`src/rtl/counter_datachk.sv`:
```
// Receive-side checker for the 8-bit incrementing counter stream: finds the bit rotation that
// aligns the words, tracks lock, and counts word/bit errors while locked.
module counter_datachk #(
    parameter int unsigned LOCK_THRESH   = 16,
    parameter int unsigned UNLOCK_THRESH = 4,
    parameter int unsigned ERR_W         = 16
) (
    input  logic             i_clk,
    input  logic             i_rst,
    input  logic             i_data_valid,
    input  logic [7:0]       i_data_in,
    input  logic             i_clear,
    output logic             o_locked,
    output logic [2:0]       o_rot,
    output logic [ERR_W-1:0] o_word_err_cnt,
    output logic [ERR_W-1:0] o_bit_err_cnt,
    output logic [7:0]       o_lock_loss_cnt,
    output logic             o_err_pulse
);

    typedef enum logic {StSearch, StLocked} state_e;

    // Sum is wide enough for an ERR_W count plus a popcount of up to 8.
    localparam int unsigned SUM_W = ((ERR_W > 4) ? ERR_W : 4) + 1;
    localparam logic [ERR_W-1:0] ERR_MAX = '1;

    state_e           r_state;
    logic [2:0]       r_rot;
    logic             r_have_prev;
    logic [7:0]       r_prev;
    logic [7:0]       r_match_cnt;
    logic [7:0]       r_miss_cnt;
    logic [7:0]       r_expected;
    logic [ERR_W-1:0] r_word_err;
    logic [ERR_W-1:0] r_bit_err;
    logic [7:0]       r_lock_loss;
    logic             r_err_pulse;

    logic [15:0]      w_dbl;
    logic [7:0]       w_aligned;
    logic [7:0]       w_diff;
    logic [3:0]       w_popcnt;
    logic [SUM_W-1:0] w_bit_sum;
    logic [ERR_W-1:0] w_bit_next;
    logic [ERR_W-1:0] w_word_next;
    logic [7:0]       w_match_inc;
    logic [7:0]       w_miss_inc;

    // Rotate-left: the upper byte of the doubled word shifted by rot.
    assign w_dbl     = {i_data_in, i_data_in} << r_rot;
    assign w_aligned = w_dbl[15:8];
    assign w_diff    = w_aligned ^ r_expected;

    always_comb begin
        w_popcnt = 4'd0;
        for (int i = 0; i < 8; i++) begin
            w_popcnt = w_popcnt + 4'(w_diff[i]);
        end
    end

    assign w_bit_sum   = SUM_W'(r_bit_err) + SUM_W'(w_popcnt);
    assign w_bit_next  = (w_bit_sum > SUM_W'(ERR_MAX)) ? ERR_MAX : w_bit_sum[ERR_W-1:0];
    assign w_word_next = (r_word_err == ERR_MAX) ? r_word_err : r_word_err + ERR_W'(1);
    assign w_match_inc = r_match_cnt + 8'd1;
    assign w_miss_inc  = r_miss_cnt + 8'd1;

    always_ff @(posedge i_clk or posedge i_rst) begin
        if (i_rst) begin
            r_state     <= StSearch;
            r_rot       <= 3'd0;
            r_have_prev <= 1'b0;
            r_prev      <= 8'd0;
            r_match_cnt <= 8'd0;
            r_miss_cnt  <= 8'd0;
            r_expected  <= 8'd0;
            r_word_err  <= '0;
            r_bit_err   <= '0;
            r_lock_loss <= 8'd0;
            r_err_pulse <= 1'b0;
        end else begin
            r_err_pulse <= 1'b0;
            if (i_data_valid) begin
                unique case (r_state)
                    StSearch: begin
                        if (!r_have_prev) begin
                            r_prev      <= w_aligned;
                            r_have_prev <= 1'b1;
                        end else if (w_aligned == r_prev + 8'd1) begin
                            r_match_cnt <= w_match_inc;
                            r_prev      <= w_aligned;
                            if (w_match_inc == 8'(LOCK_THRESH - 1)) begin
                                r_state    <= StLocked;
                                r_expected <= w_aligned + 8'd1;
                                r_miss_cnt <= 8'd0;
                            end
                        end else begin
                            // Drop this word and retry the next rotation from scratch.
                            r_match_cnt <= 8'd0;
                            r_have_prev <= 1'b0;
                            r_rot       <= r_rot + 3'd1;
                        end
                    end
                    StLocked: begin
                        r_expected <= r_expected + 8'd1;
                        if (w_aligned == r_expected) begin
                            r_miss_cnt <= 8'd0;
                        end else begin
                            r_err_pulse <= 1'b1;
                            r_word_err  <= w_word_next;
                            r_bit_err   <= w_bit_next;
                            r_miss_cnt  <= w_miss_inc;
                            if (w_miss_inc == 8'(UNLOCK_THRESH)) begin
                                r_state     <= StSearch;
                                r_have_prev <= 1'b0;
                                r_match_cnt <= 8'd0;
                                if (r_lock_loss != 8'hFF) begin
                                    r_lock_loss <= r_lock_loss + 8'd1;
                                end
                            end
                        end
                    end
                    default: ;
                endcase
            end
            if (i_clear) begin
                r_word_err  <= '0;
                r_bit_err   <= '0;
                r_lock_loss <= 8'd0;
            end
        end
    end

    assign o_locked        = (r_state == StLocked);
    assign o_rot           = r_rot;
    assign o_word_err_cnt  = r_word_err;
    assign o_bit_err_cnt   = r_bit_err;
    assign o_lock_loss_cnt = r_lock_loss;
    assign o_err_pulse     = r_err_pulse;

endmodule

```
`config.mk`:
```
export PLATFORM = ihp-sg13g2
export DESIGN_NAME = counter_datachk
export DESIGN_NICKNAME = d
export VERILOG_FILES = /design/src/rtl/counter_datachk.sv
export SDC_FILE = /design/constraint.sdc
export NUM_CORES = 1
export LEC_CHECK = 0
export BUFFER_PORTS_ARGS = -buffer_cell sg13g2_buf_2
export CAP_MARGIN = 10
export CORE_MARGIN = 20
export CORE_UTILIZATION = 45
export DETAILED_ROUTE_END_ITERATION = 7
export PLACE_DENSITY = 0.65
export SYNTH_ARGS = -nofsm -noshare
export SYNTH_HDL_FRONTEND = slang
export SYNTH_SLANG_ARGS = --single-unit
export TNS_END_PERCENT = 100
```
`constraint.sdc`:
```
create_clock -name i_clk -period 3.3 [get_ports i_clk]
set_clock_uncertainty 0.05 [all_clocks]
set_input_delay 0.99 -clock i_clk [delete_from_list [all_inputs] [get_ports i_clk]]
set_output_delay 0.99 -clock i_clk [all_outputs]
set_load 0.02 [all_outputs]
```
## Word level (Yosys, flattened, before mapping)

Cells that the tools add are included.

| word-level totals | value |
|---|---|
| flip-flop bits (word level) | 78 |
| bits of input ports | 12 |
| logic and storage cells | 104 |

| operators by class | value |
|---|---|
| add/sub/neg operators | 16 |
| magnitude comparators | 1 |
| equality and inequality tests | 14 |
| shift-type cells | 1 |
| muxes and demuxes | 46 |
| bitwise operators | 3 |
| reduce and logical (&&, ||, !) cells | 12 |

Operators by type and width:

| cell | count |
|---|---|
| 16-bit 2-to-1 mux | 10 |
| 8-bit 2-to-1 mux | 19 |
| 8-bit by 1-bit adder with 8-bit output (second input constant) | 6 |
| 8-bit case mux with 2 select lines | 3 |
| 16-bit by 4-bit adder with 17-bit output | 1 |
| 17-bit by 16-bit greater-than comparator with 1-bit output (second input constant) | 1 |
| 16-bit by 1-bit adder with 16-bit output (second input constant) | 1 |
| 4-bit by 1-bit adder with 4-bit output | 4 |
| 16-bit == test (second input constant) | 1 |
| 8-bit == test | 2 |
| 4-bit AND reduction | 4 |
| 16-bit by 3-bit << shifter with 16-bit output | 1 |
| 1-bit 2-to-1 mux | 12 |
| 2-bit != test (second input constant) | 6 |
| 3-bit AND reduction | 3 |
| 8-bit by 3-bit == test with 1-bit output (second input constant) | 1 |
| 8-bit by 4-bit == test with 1-bit output (second input constant) | 1 |
| 8-bit != test (second input constant) | 1 |
| 2-bit nonzero test | 4 |
| 8-bit XOR | 1 |
| 5-bit AND reduction | 1 |
| 3-bit by 1-bit adder with 4-bit output | 1 |
| 2-bit by 1-bit != test with 1-bit output (second input constant) | 2 |
| 1-bit case mux with 2 select lines | 2 |
| 4 further kinds | 5 |

## Longest topological paths before layout

Gate-level depths: netlist of run 1.

| logic depth | value |
|---|---|
| depth after elaboration | 16 |
| depth in mapped cells | 18 |
| mapped depth without buffers | 11 |

## Least setup slack after synthesis of run 1

OpenSTA, ideal clock, no wires.

| path | value |
|---|---|
| kind | in2reg |
| start | in i_data_in[1] |
| end | reg r_bit_err[14] (netlist: o_bit_err_cnt[14]) |
| setup time | 0.122 ns |
| arrival time | 2.950 ns |
| required time | 3.128 ns |
| setup slack | 0.178 ns |
| cell stages on the path | 14 |
| buffers on the path | 3 |
| cells stage by stage | mux2_1 mux4_1 buf_8 xor2_1 a221oi_1 o21ai_1 and4_1 o21ai_1 a221oi_1 buf_2 a21o_2 buf_8 nor2b_2 mux2_1 |

| between the ends | value |
|---|---|
| word-level cells in the longest chain between the ends | 16 |
| elaborated cells between the ends (all ways) | 19 |
| those cells by class | 8 x add/sub; 1 x order compare; 2 x eq/ne; 1 x shift; 5 x mux; 1 x bitwise; 1 x reduce/logical |

RTL lines:

| element | line | source |
|---|---|---|
| start: declaration | 11 | `input logic [7:0] i_data_in,` |
| 16-bit by 3-bit << shifter with 16-bit output * | 50 | `assign w_dbl = {i_data_in, i_data_in} << r_rot;` |
| 8-bit XOR | 52 | `assign w_diff = w_aligned ^ r_expected;` |
| 1-bit by 1-bit adder with 2-bit output | 57 | `w_popcnt = w_popcnt + 4'(w_diff[i]);` |
| 2-bit by 1-bit adder with 3-bit output | 57 |  |
| 3-bit by 1-bit adder with 4-bit output | 57 |  |
| 4-bit by 1-bit adder with 4-bit output (4 in a row) | 57 |  |
| 16-bit by 4-bit adder with 17-bit output | 61 | `assign w_bit_sum = SUM_W'(r_bit_err) + SUM_W'(w_popcnt);` |
| 17-bit by 16-bit greater-than comparator with 1-bit output | 62 | `assign w_bit_next = (w_bit_sum > SUM_W'(ERR_MAX)) ? ERR_MAX : w_bit_sum[ERR_W-1:0];` |
| 16-bit 2-to-1 mux | 62 |  |
| 16-bit 2-to-1 mux | 105 | `if (w_aligned == r_expected) begin` |
| 16-bit 2-to-1 mux | 83 | `unique case (r_state)` |
| 16-bit 2-to-1 mux | 82 | `if (i_data_valid) begin` |
| 16-bit 2-to-1 mux | 125 | `if (i_clear) begin` |
| end signal: assignment | 110 | `r_bit_err <= w_bit_next;` |
| end: declaration | 35 | `logic [ERR_W-1:0] r_bit_err;` |

Mark *: on every way between the ends. The rest lies on a longest branch, timed or not. The select of a mux whose other input is x is not followed.
A chain may end at the register's enable or synchronous reset.

## Worst setup path in the final report of run 1

| path | value |
|---|---|
| start | in i_data_in[0] |
| end | reg r_bit_err[14] (netlist: o_bit_err_cnt[14]) |

The elaborated chain is that of the path after synthesis.

==> impl_metrics.csv, run 1 <==
group,metric,value,unit
synth,synth_comb_area_leader,"simple AND/OR/NAND/NOR gates",
synth,post_synth_and_or_nand_nor_area_fraction,25.63,%
worst_setup_path,timing_worst_setup_path_type,"in -> reg",
timing,drv_fanout,1,
outcome,violated_checks,"fanout limit",
synth,synth_mux_area_share,10.48,%
grt,number_of_antenna_violations_at_the_first_check_in_global_routing,0,
drt,ant_nets,0,
pwr,ir_worst_vdd,15.46,mV
synth,synth.top_cells.by_count,"sg13g2_dfrbpq_1 (78), sg13g2_o21ai_1 (68), sg13g2_nor2_1 (59)",
floorplanning,floorplan.initialDensity,47.01,%
run,drv_cap,0,
grt,grt.overflow.total,0,
drt,maxUsedRoutingLayer,"Metal5",
floorplanning,dieWidth,193.6,um
placement,finalWeightedCongestion,0.5384,
floorplanning,count_of_inserted_tapcells,0,
layout,post_route_cells_drive_above_1_share,10.93,%
worst_setup_path,reg2reg_slack,0.37,ns
timing,final.setup.tns,0,ns
synth,synth_area,10610,um2
drt,detail_route.iter0.violations,331,
outcome,result_of_the_run,"finished, violations left",
grt,gr-usage-all-layers,7.303,%
clock_network,cts-htree-levels,4,
synth,dominantRegCellSynth,"sg13g2_dfrbpq_1",
placement,place_hpwl,15390,um
layout,fin_cells,805,
placement,placed_cells,785,
grt,vias_in_the_first_global_route,5265,
drt,remaining_drc_errors,0,
synth,synthDistinctLibCells,36,
timing,hold_violations_final,0,
synth,synthesis.instances,695,
timing,setup_repair_after_global_routing_missed_its_margin,"no",
synth,synth.avg_cell_area,15.27,um2
worst_hold_path,hold_path_depth,2,
synth,ys_ff_latch,78,
synth,synth_compound_area_share,12.75,%
floorplanning,floorplan.rows,39,
clock_network,tritoncts.num_buffers,17,
pwr,p_leak,725.9,nW
layout,syn_to_final_growth,13.46,%
grt,wire_length_of_the_first_global_routing_pass,32370,um
synth,synth_top_area_share,36.01,%
worst_setup_path,worst_setup_path_end_kind,"flop",
drt,route.layer.metal2.wl,10870,um
clock_network,cts_repair_resize_count,0,
synth,synth.yosys.warnings,1,
synth,synth_xor_area_share,8.754,%
clock_network,path_clk_slew,0.03,ns
timing,part_of_the_cycle_the_worst_path_needs,93.67,%
worst_setup_path,r2r.worst_path.cells,14,
worst_setup_path,crit_arrival,3.22,ns
drt,detail_route.vias_per_cell,6.489,
drt,dr.pass1.iters,4,
worst_setup_path,crit_fanout,7,
drt,detailroute.via_count,5224,
drt,metal3_length,8349,um
timing,timing.slew.headroom,85.54,%
placement,portBuffers,56,
synth,synth_most_common_cell,"sg13g2_dfrbpq_1",
clock_network,cts_num_sinks,78,
drt,detail_route.wl_per_cell,24.49,um
grt,grt_start_max_net_pins,17,
timing,setup_viol,0,
floorplanning,die_area,37470,um2
layout,design.final.nets,817,
synth,yosys-top-cells-area,"sg13g2_dfrbpq_1 (36%), sg13g2_mux2_1 (5.8%), sg13g2_o21ai_1 (5.8%)",
worst_hold_path,hold_class,"reg -> reg",
worst_setup_path,worst_ep_required_time,3.43,ns
synth,synth.yosys.seq_area_share,36.01,%
timing,worst_slew_pin_slew,0.3627,ns
drt,metal4_length,468,um
timing,post-route-min-period,3.091,ns
synth,synth_top_area_cell,"sg13g2_dfrbpq_1",
drt,routed_wl,19710,um
layout,insertedDiodeCount,0,
floorplanning,design.core.area,22570,um2
floorplanning,boundaryPins,57,
floorplanning,floorplan.die.height,193.6,um
pwr,pwr_density_cell,360.4,nW/um2
clock_network,cts_tree,"built",
timing,slew_viol_final,0,
clock_network,worst_skew_pair.late_latency,0.30,ns
clock_network,ctsLongestPathBuffers,2,
worst_setup_path,timing.critical_path.from_type,"primary input",
synth,synthesis.nets,707,
clock_network,cts_root_buffer,"sg13g2_buf_8",
timing,maxClockFrequency,323.5,MHz
cells in the final DEF (no fill, tap or decap), types with 10 or more instances in the layout:
cell type,n
sg13g2_buf_1,83
sg13g2_dfrbpq_1,78
sg13g2_o21ai_1,68
sg13g2_buf_2,64
sg13g2_nor2_1,59
sg13g2_nand2_1,56
sg13g2_xnor2_1,37
sg13g2_mux2_1,34
sg13g2_a21oi_1,34
sg13g2_xor2_1,27
sg13g2_nand2b_1,24
sg13g2_nand3_1,24
sg13g2_inv_1,23
sg13g2_nand3b_1,20
sg13g2_a221oi_1,17
sg13g2_and2_1,16
sg13g2_nand4_1,16
sg13g2_buf_16,16
sg13g2_nor2b_1,15
sg13g2_mux4_1,13
sg13g2_nor3_1,11
sg13g2_and3_1,11
sg13g2_and4_1,11
sg13g2_nor4_1,10
worst max-delay path, stage by stage:
cell             delay [ns]
sg13g2_buf_2           0.09
sg13g2_mux2_1          0.15
sg13g2_mux4_1          0.25
sg13g2_xnor2_1         0.18
sg13g2_buf_1           0.11
sg13g2_nor4_1          0.18
sg13g2_buf_1           0.15
sg13g2_nor2_1          0.06
sg13g2_a221oi_1        0.21
sg13g2_buf_1           0.15
sg13g2_nand2_1         0.09
sg13g2_a221oi_1        0.17
sg13g2_a21o_2          0.16
sg13g2_nor2b_2         0.13
sg13g2_mux2_1          0.16
timing repair:
item                                    4_1_cts  5_1_grt
hold endpoints to repair                      0        0
setup buffers                                 0        1
hold buffers                                  0        0
endpoints found under the setup margin        0        2
metal layers:
layer | global-route usage [%] | up-vias
Metal2 | 18.91 | 2353
Metal4 | 0.02398 | 3
Metal5 | 0 | -
Metal1 | - | 2746
Metal3 | 11.13 | 122
final cells by class:
type	count	area, um2
clock buffers	17	749.3
clock inverters	2	10.89
fillers	1269	10530
inverters	21	114.3
multi-input cells	538	6115
flip-flops and latches	78	3821
repair buffers	149	1230
power breakdown:
part	switching [mW]	internal, mW
Sequential	0.0526	1.38
Clock	0.308	0.726
Combinational	0.992	0.883
Total	1.35	2.99
kinds of logic (layout without fill, tap and decap cells):
family,after synthesis,in the layout
XOR/XNOR,64,64
buffers and inverters,79,189
flip-flops,78,78
multiplexers,47,47
AO/OA/AOI/OAI,134,134
AND/OR/NAND/NOR,293,293
through the flow:
step                      hold WS (ns)  instance area (um2)  utilization, %  worst slack, ns  power [mW]
after floorplan                 0.2185                10610               -           0.1776       2.950
after global placement          0.2383                11270           49.93          0.03602       3.244
after detailed placement        0.2387                11270           49.93         -0.08679       3.298
after CTS                       0.2473                12030           53.30           0.2244       4.346
after global routing            0.2730                12040           53.34          0.03122       4.601
final                           0.2452                12040           53.34           0.2090       4.340
worst paths after layout:
kind	to	start
worst max register to register	o_bit_err_cnt[14]	o_rot[0]
max in group asynchronous	r_expected[2]	i_rst
worst max-delay path	o_bit_err_cnt[14]	i_data_in[0]
worst min register to register	r_match_cnt[7]	r_match_cnt[7]
worst min-delay path	r_match_cnt[7]	r_match_cnt[7]
min in group asynchronous	o_lock_loss_cnt[0]	i_rst
sequential cells by signal (all words and copies together), names as in the netlist:
signal and count:
o_bit_err_cnt 16, o_err_pulse 1, o_lock_loss_cnt 8, o_locked 1, o_rot 3, o_word_err_cnt 16
r_expected 8, r_have_prev 1, r_match_cnt 8, r_miss_cnt 8, r_prev 8
Power figures use the tool's default switching activity.
==> inputs of run 2 (changes only) <==
--- a/config.mk
+++ b/config.mk
@@ -8,9 +8,9 @@
 export BUFFER_PORTS_ARGS = -buffer_cell sg13g2_buf_2
 export CAP_MARGIN = 10
 export CORE_MARGIN = 20
-export CORE_UTILIZATION = 45
+export CORE_UTILIZATION = 42
 export DETAILED_ROUTE_END_ITERATION = 7
-export PLACE_DENSITY = 0.65
+export PLACE_DENSITY = 0.61
 export SYNTH_ARGS = -nofsm -noshare
 export SYNTH_HDL_FRONTEND = slang
 export SYNTH_SLANG_ARGS = --single-unit
==> impl_metrics.csv, run 2 (synthesized netlist as in run 1, its figures left out) <==
group,metric,value,unit
outcome,violated_checks,"fanout limit",
grt,grt_start_max_net_pins,17,
worst_setup_path,worst_setup_path_end_kind,"flop",
layout,final_cell_mix,"sg13g2_buf_1 (83), sg13g2_dfrbpq_1 (78), sg13g2_o21ai_1 (68), sg13g2_buf_2 (62), sg13g2_nor2_1 (59)",
pwr,p_leak,844.9,nW
floorplanning,die_area,39590,um2
layout,post-route-util,49.03,%
pwr,pwr_density_cell,361.8,nW/um2
layout,syn_to_final_growth,13.42,%
worst_setup_path,timing_worst_setup_path_type,"in -> reg",
worst_setup_path,reg2reg_slack,0.30,ns
clock_network,worst_skew_pair.late_latency,0.29,ns
clock_network,path_clk_slew,0.03,ns
run,drv_cap,0,
floorplanning,dieWidth,199.0,um
worst_hold_path,hold_class,"reg -> reg",
grt,number_of_antenna_violations_at_the_first_check_in_global_routing,0,
clock_network,setup_bufs_post_cts,0,
placement,place_hpwl,15640,um
floorplanning,count_of_inserted_tapcells,0,
layout,post_route_cells_drive_above_1_share,10.82,%
worst_setup_path,timing.critical_path.from_type,"primary input",
drt,detail_route.wl_per_cell,24.86,um
worst_hold_path,hold_path_depth,2,
clock_network,cts-htree-levels,4,
drt,detail_route.iter0.violations,228,
floorplanning,floorplan.initialDensity,43.23,%
pwr,ir_worst_vdd,10.68,mV
placement,place_ws,-0.09274,ns
clock_network,cts_repair_resize_count,0,
timing,post-route-min-period,3.161,ns
timing,worst_slew_pin_slew,0.3644,ns
drt,remaining_drc_errors,0,
timing,hold_violations_final,0,
worst_setup_path,reg2reg_to,"o_bit_err_cnt[11]",
layout,fin_cells,804,
timing,timing.slew.headroom,85.47,%
outcome,result_of_the_run,"finished, violations left",
clock_network,cts_tree,"built",
worst_setup_path,crit-reg2reg-launch,"o_rot[0]",
grt,gr-usage-all-layers,6.810,%
clock_network,tritoncts.num_buffers,17,
timing,final.setup.tns,0,ns
timing,timing.final.ws_setup,0.1393,ns
layout,insertedDiodeCount,0,
worst_hold_path,min_delay_worst_endpoint,"r_match_cnt[7]",
floorplanning,boundaryPins,57,
drt,detail_route.vias_per_cell,6.521,
clock_network,cts_root_buffer,"sg13g2_buf_8",
layout,fin_area,12040,um2
worst_hold_path,min-delay-start,"r_match_cnt[7]",
placement,placed_cells,785,
layout,n_fill_cell,1447,
clock_network,cts_hold_repair.buffers,0,
clock_network,cts_num_sinks,78,
drt,dr.pass1.iters,4,
placement,post_place_instance_area,11280,um2
grt,wire_length_of_the_first_global_routing_pass,32490,um
timing,slew_viol_final,0,
grt,grt.overflow.total,0,
worst_setup_path,worst_ep_required_time,3.43,ns
timing,setup_repair_after_global_routing_missed_its_margin,"no",
worst_setup_path,crit_arrival,3.29,ns
worst_setup_path,crit_fanout,7,
placement,finalWeightedCongestion,0.5194,
floorplanning,design.core.area,24550,um2
drt,detailroute.via_count,5243,
drt,routed_wl,19990,um
floorplanning,floorplan.die.height,199.0,um
worst_setup_path,r2r.worst_path.cells,13,
timing,drv_fanout,1,
layout,layout.cells.most_common,"sg13g2_buf_1",
placement,portBuffers,56,
floorplanning,floorplan.rows,41,
drt,ant_nets,0,
clock_network,ctsLongestPathBuffers,2,
layout,design.final.nets,816,
timing,maxClockFrequency,316.4,MHz
timing,part_of_the_cycle_the_worst_path_needs,95.78,%
timing,setup_viol,0,
grt,vias_in_the_first_global_route,5291,
-- run 2: changes by cell type in the layout (fill, tap and decap cells not counted), sizes merged --
cell,delta
buf,-1
-- run 2: layout make-up --
cell class / count / area, um2 / area share (%)
clock inverter: 2 / 10.89 / 0.09044
timing repair buffer: 148 / 1227 / 10.19
clock buffer: 17 / 749.3 / 6.226
multi-input combinational: 538 / 6115 / 50.80
sequential: 78 / 3821 / 31.75
inverter: 21 / 114.3 / 0.9497
-- run 2: how the worst max path moves through the flow --
stage	slack, ns	to	cells past startpoint	from
after floorplan	0.18	o_bit_err_cnt[14]	14	i_data_in[1]
after global placement	0.02	o_bit_err_cnt[11]	13	i_data_in[1]
after detailed placement	-0.09	o_bit_err_cnt[11]	13	i_data_in[2]
after CTS	0.22	o_bit_err_cnt[11]	13	i_data_in[2]
after global routing	0.03	o_bit_err_cnt[11]	13	i_data_in[1]
final	0.14	o_bit_err_cnt[11]	13	i_data_in[2]
-- run 2: critical path: stages --
cell and delay (ns):
sg13g2_buf_2 0.09, sg13g2_mux2_1 0.17, sg13g2_mux4_1 0.31, sg13g2_nand2b_1 0.13
sg13g2_a221oi_1 0.21, sg13g2_a221oi_1 0.17, sg13g2_buf_1 0.14, sg13g2_a221oi_1 0.22
sg13g2_a21oi_1 0.07, sg13g2_a221oi_1 0.25, sg13g2_o21ai_1 0.25, sg13g2_nor3_2 0.11
sg13g2_mux2_1 0.18
-- run 2: report_power, final --
group	switching, mW	total [mW]	internal [mW]
clock network	0.308	1.03	0.726
registers	0.0639	1.44	1.38
logic	0.995	1.88	0.885
total	1.37	4.36	2.99
-- run 2: metal layers --
layer	up-vias	GRT usage, %	routed length (um)
Metal1	2746	-	-
Metal2	2394	17.38	10780
Metal5	-	0	12
Metal4	2	0	366
Metal3	101	10.62	8829
-- run 2: per-stage QoR --
stage	hold WS [ns]	total power, mW
6_report	0.2453	4.355
4_1_cts	0.2469	4.364
3_5_place_dp	0.2385	3.315
2_1_floorplan	0.2185	2.950
5_1_grt	0.2622	4.597
3_3_place_gp	0.2334	3.254
==> inputs of run 3 (changes only) <==
--- a/config.mk
+++ b/config.mk
@@ -5,12 +5,14 @@
 export SDC_FILE = /design/constraint.sdc
 export NUM_CORES = 1
 export LEC_CHECK = 0
+export ABC_AREA = 1
 export BUFFER_PORTS_ARGS = -buffer_cell sg13g2_buf_2
 export CAP_MARGIN = 10
 export CORE_MARGIN = 20
 export CORE_UTILIZATION = 42
 export DETAILED_ROUTE_END_ITERATION = 7
-export PLACE_DENSITY = 0.61
+export PLACE_DENSITY = 0.62
+export SLEW_MARGIN = 40
 export SYNTH_ARGS = -nofsm -noshare
 export SYNTH_HDL_FRONTEND = slang
 export SYNTH_SLANG_ARGS = --single-unit
==> impl_metrics.csv, run 3 <==
group,metric,value,unit
outcome,result_of_the_run,"finished, violations left",
outcome,violated_checks,"fanout limit, setup timing",
layout,post_route_cells_drive_above_1_share,16.34,%
clock_network,path_clk_slew,0.03,ns
drt,routed_wl,17510,um
pwr,p_leak,619.0,nW
layout,syn_to_final_growth,28.68,%
worst_setup_path,timing.critical_path.slowest_stage_cell,"sg13g2_nand3_1",
clock_network,tritoncts.num_buffers,17,
placement,portBuffers,56,
synth,synth_most_common_cell,"sg13g2_inv_1",
pwr,power_frac_comb,48.2,%
pwr,power.switching_fraction,34.61,%
placement,place_ws,-0.4407,ns
placement,finalWeightedCongestion,0.4888,
timing,setup_repair_after_global_routing_missed_its_margin,"yes",
worst_setup_path,worst_ep_required_time,3.41,ns
worst_setup_path,cp_top_family,"simple AND/OR/NAND/NOR gates",
drt,detail_route.vias_per_cell,5.593,
run,drv_cap,0,
clock_network,worst_skew_pair.late_latency,0.29,ns
drt,dr.pass1.iters,4,
floorplanning,floorplan.initialDensity,43.41,%
pwr,power.total,5.092,mW
worst_setup_path,timing.critical_path.from_type,"primary input",
drt,ant_nets,0,
clock_network,cts-htree-levels,4,
worst_hold_path,hold_class,"reg -> reg",
synth,synthesis.nets,659,
clock_network,cts_root_buffer,"sg13g2_buf_8",
floorplanning,count_of_inserted_tapcells,0,
synth,synthesis.instances,647,
timing,maxClockFrequency,280.3,MHz
worst_setup_path,slowest_delay,0.16,ns
floorplanning,dieWidth,184.3,um
pwr,clkPwrFrac,20.3,%
floorplanning,design.core.area,20140,um2
synth,synth_top_area_cell,"sg13g2_dfrbpq_1",
clock_network,cts_num_sinks,78,
synth,dominantRegCellSynth,"sg13g2_dfrbpq_1",
drt,detail_route.wl_per_cell,20.15,um
floorplanning,boundaryPins,57,
worst_setup_path,crit_top_cell,"sg13g2_nand3_1",
timing,timing.final.ws_setup,-0.2681,ns
layout,design.final.nets,881,
synth,synth_area,8744,um2
pwr,seqPwrFrac,31.5,%
grt,vias_in_the_first_global_route,4811,
synth,synth_top_area_share,43.70,%
timing,hold_violations_final,0,
synth,synth.avg_cell_area,13.51,um2
layout,n_fill_cell,1146,
grt,wire_length_of_the_first_global_routing_pass,28090,um
pwr,pwr_density_cell,452.6,nW/um2
grt,number_of_antenna_violations_at_the_first_check_in_global_routing,0,
synth,synth.top_cells.by_count,"sg13g2_inv_1 (99), sg13g2_nand2_1 (88), sg13g2_dfrbpq_1 (78)",
drt,detailroute.via_count,4860,
worst_setup_path,timing_worst_setup_path_type,"in -> reg",
layout,insertedDiodeCount,0,
placement,place_hpwl,13170,um
synth,ys_ff_latch,78,
floorplanning,die_area,33960,um2
pwr,ir_worst_vdd,9.457,mV
worst_setup_path,worst_setup_path_end_kind,"flop",
grt,gr-usage-all-layers,7.050,%
worst_setup_path,crit_buf_inv,6,
grt,grt.overflow.total,0,
worst_setup_path,crit_fanout,4,
layout,final_cell_mix,"sg13g2_buf_1 (153), sg13g2_inv_1 (94), sg13g2_dfrbpq_1 (78), sg13g2_nand2_1 (76)",
clock_network,ctsLongestPathBuffers,2,
drt,detail_route.iter0.violations,179,
layout,fin_area,11250,um2
synth,yosys-top-cells-area,"sg13g2_dfrbpq_1 (44%), sg13g2_nand2_1 (7.3%), sg13g2_o21ai_1 (7.0%)",
grt,grt_start_max_net_pins,17,
timing,timing.slew.headroom,86.01,%
layout,layout.cells.most_common,"sg13g2_buf_1",
timing,slew_viol_final,0,
timing,worst_slew_pin_slew,0.3507,ns
synth,synth.yosys.warnings,1,
timing,part_of_the_cycle_the_worst_path_needs,108.1,%
placement,post_place_instance_area,10020,um2
timing,setup_viol,18,
synth,synth.yosys.seq_area_share,43.70,%
worst_setup_path,crit_arrival,3.68,ns
pwr,power_switching,1.762,mW
floorplanning,floorplan.rows,37,
synth,synthDistinctLibCells,33,
drt,remaining_drc_errors,0,
timing,smallest_hold_slack,0.2540,ns
clock_network,cts_tree,"built",
timing,post-route-min-period,3.568,ns
pwr,p_int,3.329,mW
timing,drv_fanout,1,
floorplanning,floorplan.die.height,184.3,um
run 3: changes by cell type after synthesis, sizes merged, moves of 12 or more:
cell / delta
a221oi: -17
nor2: +13
mux2: -34
nand3: +32
xor2: -19
and2: -12
nor3: +17
inv: +81
nand2b: -13
nand2: +43
buf: -42
nand3b: -16
mux4: -13
run 3: what timing repair did:
action / CTS / global route
setup buffers: 27 / 21
gates resized for setup: 16 / 22
setup endpoints to repair: 16 / 30
hold buffers: 0 / 0
pin swaps: 9 / 36
run 3: cells by family after synthesis:
logic type,Yosys count,synth area share (%)
flops,78,43.70
buf+inv,118,8.861
xor+xnor,38,6.308
compound gates,108,11.60
simple gates,305,29.53
run 3: worst paths after layout:
path / end / cells past startpoint / from / slack (ns)
hold reg to reg: r_prev[7] / 2 / r_prev[7] / 0.25
setup reg to reg: o_bit_err_cnt[12] / 31 / o_rot[0] / 0
hold / removal: r_prev[7] / 2 / r_prev[7] / 0.25
max in group asynchronous: r_prev[1] / 5 / i_rst / 1.54
setup / recovery: o_bit_err_cnt[12] / 31 / i_data_in[5] / -0.27
min in group asynchronous: o_word_err_cnt[4] / 2 / i_rst / 0.99
run 3: cell type report:
cell class,instances,area [um2],area share (%)
Inverter,102,587.9,5.225
Clock buffer,17,749.3,6.660
Sequential cell,78,3821,33.96
Clock inverter,2,10.89,0.09676
Timing Repair Buffer,219,1807,16.06
Multi-Input combinational cell,451,4275,37.99
run 3: metal layers:
| metal | vias up | track usage [%] | routed length [um] |
|---|---|---|---|
| Metal1 | 2605 | - | - |
| Metal2 | 2124 | 18.44 | 9804 |
| Metal3 | 131 | 10.19 | 6976 |
| Metal4 | 0 | 0.6279 | 732 |
| Metal5 | - | 0 | 0 |
run 3: tightest hold or removal path, delay by kind of cell (launching register included):
kind               cells  cell delay [ns]
DFF                    1             0.17
AOI/OAI and AO/OA      1             0.05
and+or+nand+nor        1             0.04
run 3: power groups by stage:
stage               Sequential (mW)  Clock (mW)  Combinational, mW
floorplan                      1.61           0               1.51
global placement               1.61           0               2.13
detailed placement             1.62           0               2.20
CTS                            1.60        1.05               2.36
global route                   1.62        1.09               2.74
finish                         1.60        1.03               2.45
run 3: stage by stage:
stage	utilization, %	TNS [ns]	std cells
2_1_floorplan	-	-4.497	647
3_3_place_gp	49.77	-5.297	814
3_5_place_dp	49.77	-7.371	814
4_1_cts	54.99	-0.8254	860
5_1_grt	55.86	-8.637	869
6_report	55.86	-3.594	869
